$ cat src/rtl/regfile_scoreboard.sv
// regfile_scoreboard: register-fetch storage with a per-register pending-write scoreboard.
// Register 0 reads as zero; LO/HI sit at NUM_REGS-2 / NUM_REGS-1 and are written only
// through hilo_we. General registers 1..NUM_REGS-3 carry a saturating pending counter.
// Optional feature: define REGFILE_BYPASS_EN to forward same-cycle writeback data to reads.
module regfile_scoreboard #(
    parameter int unsigned DATA_W   = 32,
    parameter int unsigned NUM_REGS = 32,
    parameter int unsigned NUM_RD   = 2,
    parameter int unsigned MAX_PEND = 5,
    parameter int unsigned AW       = $clog2(NUM_REGS),
    parameter int unsigned CW       = $clog2(MAX_PEND + 1)
) (
    input  logic                     clk,
    input  logic                     rst,
    input  logic [NUM_RD*AW-1:0]     rd_addr,
    output logic [NUM_RD*DATA_W-1:0] rd_data,
    output logic [NUM_RD-1:0]        rd_busy,
    input  logic                     claim_valid,
    input  logic [AW-1:0]            claim_addr,
    output logic                     claim_ready,
    input  logic                     wb_valid,
    input  logic [AW-1:0]            wb_addr,
    input  logic [DATA_W-1:0]        wb_data,
    input  logic                     hilo_we,
    input  logic [DATA_W-1:0]        lo_data,
    input  logic [DATA_W-1:0]        hi_data,
    output logic                     err_underflow
);

    // Arrays cover the full address space so every address indexes in range;
    // entries at or above NUM_REGS are never written and stay zero.
    localparam int unsigned NUM_ENT = 1 << AW;
    localparam int unsigned LO_IDX  = NUM_REGS - 2;
    localparam int unsigned HI_IDX  = NUM_REGS - 1;
    localparam logic [CW-1:0] MAX_CNT = CW'(MAX_PEND);

    logic [DATA_W-1:0] regs_q [NUM_ENT];
    logic [DATA_W-1:0] regs_d [NUM_ENT];
    logic [CW-1:0]     cnt_q  [NUM_ENT];
    logic [CW-1:0]     cnt_d  [NUM_ENT];
    logic              err_q;
    logic              err_d;

    logic claim_acc;
    logic wb_act;
    logic same_reg;

    // True only for scoreboarded registers (excludes zero, LO, HI and unused addresses).
    function automatic logic is_gen(input logic [AW-1:0] a);
        return (a != '0) && (32'(a) < NUM_REGS - 2);
    endfunction

    // claim_ready looks at claim_addr and the stored count only.
    assign claim_ready = !(is_gen(claim_addr) && (cnt_q[claim_addr] == MAX_CNT));
    assign claim_acc   = claim_valid && claim_ready && is_gen(claim_addr);
    assign wb_act      = wb_valid && is_gen(wb_addr);
    assign same_reg    = claim_acc && wb_act && (claim_addr == wb_addr);

    assign err_underflow = err_q;

    // Next-state for data, pending counters and the sticky underflow flag.
    always_comb begin
        for (int unsigned i = 0; i < NUM_ENT; i++) begin
            regs_d[i] = regs_q[i];
            cnt_d[i]  = cnt_q[i];
            if (wb_act && (wb_addr == AW'(i))) begin
                regs_d[i] = wb_data;
            end
            if (claim_acc && (claim_addr == AW'(i)) && !(wb_act && (wb_addr == AW'(i)))) begin
                cnt_d[i] = cnt_q[i] + CW'(1);
            end else if (wb_act && (wb_addr == AW'(i)) &&
                         !(claim_acc && (claim_addr == AW'(i))) && (cnt_q[i] != '0)) begin
                cnt_d[i] = cnt_q[i] - CW'(1);
            end
        end
        if (hilo_we) begin
            regs_d[LO_IDX] = lo_data;
            regs_d[HI_IDX] = hi_data;
        end
        // A matching same-cycle claim covers the writeback, so no underflow then.
        err_d = err_q | (wb_act && (cnt_q[wb_addr] == '0) && !same_reg);
    end

    // State registers with asynchronous active-high reset.
    always_ff @(posedge clk or posedge rst) begin
        if (rst) begin
            for (int unsigned i = 0; i < NUM_ENT; i++) begin
                regs_q[i] <= '0;
                cnt_q[i]  <= '0;
            end
            err_q <= 1'b0;
        end else begin
            for (int unsigned i = 0; i < NUM_ENT; i++) begin
                regs_q[i] <= regs_d[i];
                cnt_q[i]  <= cnt_d[i];
            end
            err_q <= err_d;
        end
    end

    for (genvar p = 0; p < NUM_RD; p++) begin : g_rd
        logic [AW-1:0]     addr;
        logic [DATA_W-1:0] data;
        logic              busy;

        assign addr = rd_addr[p*AW +: AW];

        // Combinational operand read with busy status.
        always_comb begin
            data = regs_q[addr];
            busy = (cnt_q[addr] != '0);
`ifdef REGFILE_BYPASS_EN
            // Forwarded read reports the count the register will hold after the edge.
            if (wb_act && (wb_addr == addr)) begin
                data = wb_data;
                busy = (cnt_d[addr] != '0);
            end
`endif
        end

        assign rd_data[p*DATA_W +: DATA_W] = data;
        assign rd_busy[p]                  = busy;
    end

endmodule

$ cat config.mk
export PLATFORM = ihp-sg13g2
export DESIGN_NAME = regfile_scoreboard
export DESIGN_NICKNAME = d
export VERILOG_FILES = /design/src/rtl/regfile_scoreboard.sv
export SDC_FILE = /design/constraint.sdc
export NUM_CORES = 2
export LEC_CHECK = 0
export BUFFER_PORTS_ARGS = -buffer_cell sg13g2_buf_2
export CAP_MARGIN = 20
export CORE_AREA = 18 18 582 585
export CTS_BUF_LIST = sg13g2_buf_4 sg13g2_buf_8
export DETAILED_ROUTE_END_ITERATION = 16
export DIE_AREA = 0 0 600 603
export PLACE_DENSITY = 0.61
export SYNTH_ARGS = -nofsm -noshare
export SYNTH_HDL_FRONTEND = slang
export SYNTH_SLANG_ARGS = --single-unit
$ cat constraint.sdc
create_clock -name clk -period 26.2 [get_ports clk]
set_input_delay 3.93 -clock clk [delete_from_list [all_inputs] [get_ports clk]]
set_output_delay 3.93 -clock clk [all_outputs]
set_load 0.01 [all_outputs]
==> results_dict.tcl <==
set metrics [dict create \
    status "finished with violations" \
    violations "fanout limit" \
    clockPowerShare_pct 21.8 \
    synth-seq-cells 1080 \
    slowest_delay_ns 0.37 \
    die-area_sq_mm 0.362 \
    period_share_pct 41.8 \
    worstMarginPinSlew_ns 1.69 \
    setup.worst_path.end "rd_data[43]" \
    drive_gt1_share_pct 8.37 \
    power_frac_seq_pct 61.6 \
    area_growth_pct 5.97 \
    nets 5012 \
    fin_tns_setup_ns 0 \
    worst_slew_margin_rel_pct 32.7 \
    root_buffer "buf_8" \
    grt_overflow 0 \
    slowest_stage "buf_1" \
    fp.coreArea_sq_mm 0.317 \
    start_util_pct 34.9 \
    via_per_inst 8.01 \
    crit_required_ns 22.27 \
    final_cell_count_no_fill 4902 \
    multi_input_area_sq_mm 0.0524 \
    synth_flop_cell "dfrbpq_1" \
    cts_tree "done" \
    crit_chain "buf_2 -> buf_1 -> buf_1 -> buf_1 -> buf_1 -> buf_1 -> buf_1 -> buf_1 -> mux4_1 -> mux4_1 -> mux2_1 -> buf_2" \
    finalSetupViolCount 0 \
    metal3_length_mm 126 \
    fp.dieH_um 603 \
    cts_buffers 185 \
    power_switching_w 0.000940 \
    yosysSeqAreaShare_pct 47.8 \
    crit_path_max_fanout 8 \
    clk_latency_ns 0.50 \
    yosys_warnings 1 \
    dr_total_vias 39265 \
    intPower_w 0.00365 \
    fillCellCount 18803 \
    crit_start "rd_addr[5]" \
    final-seq-area_sq_mm 0.0529 \
    wire_per_inst_um 53.0 \
    path_buf_inv 9 \
    comb_power_share_pct 16.6 \
    metal2Wirelength_mm 129 \
    r2r-start "cnt_q[84]" \
    post-route-util_pct 37.0 \
    power.density_mw_per_mm2 39.2 \
    final_common_cell "mux2_1" \
    path_clk_slew_ns 0.03 \
    finClkSkew_ns 0.0151 \
    antenna_found_initial 4 \
    rsz0062_at_grt "no" \
    ioPinCount 189 \
    dpl.hpwl_mm 196 \
    rows 149 \
    n_tap_cell 0 \
    gp_congestion 0.476 \
    max_cap_viol_count 0 \
    cts_setup_buffers 0 \
    clock.fmax_mhz 91.4 \
    syn_inst 4391 \
    die_width_um 600 \
    cts.repair.resized 0 \
    syn_area_sq_mm 0.111 \
    cts.sinks 1080 \
    grt_pass1_vias 42020 \
    cts_max_level 5 \
    cpMostUsedCell "buf_1" \
    r2r_cells 10 \
    grt_pass1_wl_mm 370 \
    switching_share_pct 20.4 \
    grtUsageTotal_pct 9.04 \
    power_leakage_nw 13300 \
    drc 0 \
    criticalPathCategory "in -> out" \
    first_pass_iters 5 \
    hold_violations 0 \
    cp.arrival_ns 7.02 \
    min-delay-start "cnt_q[72]" \
    grt_max_degree 17 \
    finalWirelength_mm 260 \
    critPathCaptureType "output pin" \
    synth_cell_type_count 37 \
    syn_avg_cell_area_sq_um 25.2 \
    drv_fanout 1 \
    finalCriticalPeriod_ns 10.95 \
    port_buffers 188 \
    peakVddDrop_uv 692 \
    reg2reg_to "cnt_q[55]" \
    cp.depth 12 \
    dpl.cell_count 4704 \
    final_cell_mix "1,151 x mux2_1, 1,080 x dfrbpq_1, 724 x buf_1, 603 x mux4_1, 193 x buf_8" \
    slew_viol_final 0 \
    metal4_length_mm 4.94 \
    crit_path_start_kind "input pin" \
    crit_family "buffers and inverters" \
    synth_nets 4512 \
    cts_hold_buf 0 \
    drt_iter0_markers 2269 \
    postRouteAntennaNets 0 \
    hold_path.class "reg -> reg" \
    ff2ff_setup_slack_ns 23.92 \
    cts.path.max_buffers 4 \
]
registers in the layout, indices dropped and copies added (netlist names):
signal,flops
cnt_q,87
err_underflow,1
regs_q,992
worst min-delay path, stage by stage, from the launching register on:
cell and delay, ns:
dfrbpq_1 0.18, nor2_1 0.06, nor3_1 0.04
metal layers:
| metal | GRT usage, % | share of wire [%] | up-vias |
|---|---|---|---|
| Metal1 | - | - | 19084 |
| Metal2 | 20.5 | 50 | 19415 |
| Metal3 | 15.9 | 48 | 743 |
| Metal4 | 0.0877 | 1.9 | 23 |
| Metal5 | 0 | 0.065 | - |
power groups by stage:
stage	Clock, W	Combinational [W]	Sequential [W]
after floorplan	0	0.000628	0.00293
after global placement	0	0.000754	0.00285
after detailed placement	0	0.000762	0.00285
after CTS	0.000990	0.000765	0.00283
after global routing	0.00105	0.000822	0.00286
final	0.00100	0.000765	0.00284
synthesized netlist by cell type, types with 8 or more instances:
| master | count | area [sq um] |
|---|---|---|
| mux2_1 | 1151 | 20900 |
| dfrbpq_1 | 1080 | 52900 |
| mux4_1 | 603 | 23000 |
| buf_1 | 467 | 3390 |
| buf_2 | 109 | 989 |
| a22oi_1 | 102 | 1110 |
| inv_1 | 102 | 555 |
| nand2_1 | 99 | 719 |
| nor2_1 | 88 | 639 |
| nand2b_1 | 71 | 644 |
| o21ai_1 | 66 | 599 |
| nor3_1 | 58 | 526 |
| a21oi_1 | 46 | 417 |
| a221oi_1 | 42 | 610 |
| nand3_1 | 37 | 336 |
| nand4_1 | 34 | 370 |
| nor2b_1 | 33 | 299 |
| or2_1 | 23 | 209 |
| a21o_1 | 21 | 267 |
| and2_1 | 20 | 181 |
| and3_1 | 18 | 229 |
| or3_1 | 18 | 229 |
| a21oi_2 | 15 | 218 |
| buf_8 | 14 | 330 |
| nand3b_1 | 14 | 178 |
| nor4_1 | 11 | 120 |
| xnor2_1 | 10 | 145 |
| and4_1 | 8 | 116 |
worst min-delay path by stage:
stage             endpoint  slack [ns]  cells past startpoint
3_3_place_gp     cnt_q[63]        0.28                      1
5_1_grt          cnt_q[63]        0.32                      1
6_report         cnt_q[74]        0.31                      2
2_1_floorplan  regs_q[317]        0.31                      1
3_5_place_dp     cnt_q[63]        0.29                      1
4_1_cts          cnt_q[63]        0.30                      1
through the flow:
stage | power (W) | worst slack (ns) | instance area, sq um | hold WS [ns]
6_report | 0.00460 | 15.25 | 117000 | 0.307
2_1_floorplan | 0.00356 | 3.99 | 111000 | 0.308
3_5_place_dp | 0.00361 | 15.22 | 113000 | 0.292
5_1_grt | 0.00474 | 15.04 | 117000 | 0.319
4_1_cts | 0.00459 | 15.18 | 117000 | 0.299
3_3_place_gp | 0.00360 | 15.29 | 113000 | 0.284
cells by family after synthesis:
| group | synth area share (%) |
|---|---|
| AO/OA/AOI/OAI | 2.90 |
| XOR/XNOR | 0.183 |
| flip-flops | 47.8 |
| AND/OR/NAND/NOR | 4.58 |
| multiplexers | 39.6 |
| buffers and inverters | 4.95 |
final cells by class:
type,count,area share [%]
sequential,1080,45.1
multi-input combinational,2610,44.6
timing repair buffer,912,5.93
clock buffer,193,3.88
inverter,102,0.473
clock inverter,4,0.0232
antenna,1,0.00464
No activity file was read; power rests on OpenSTA's default activity.
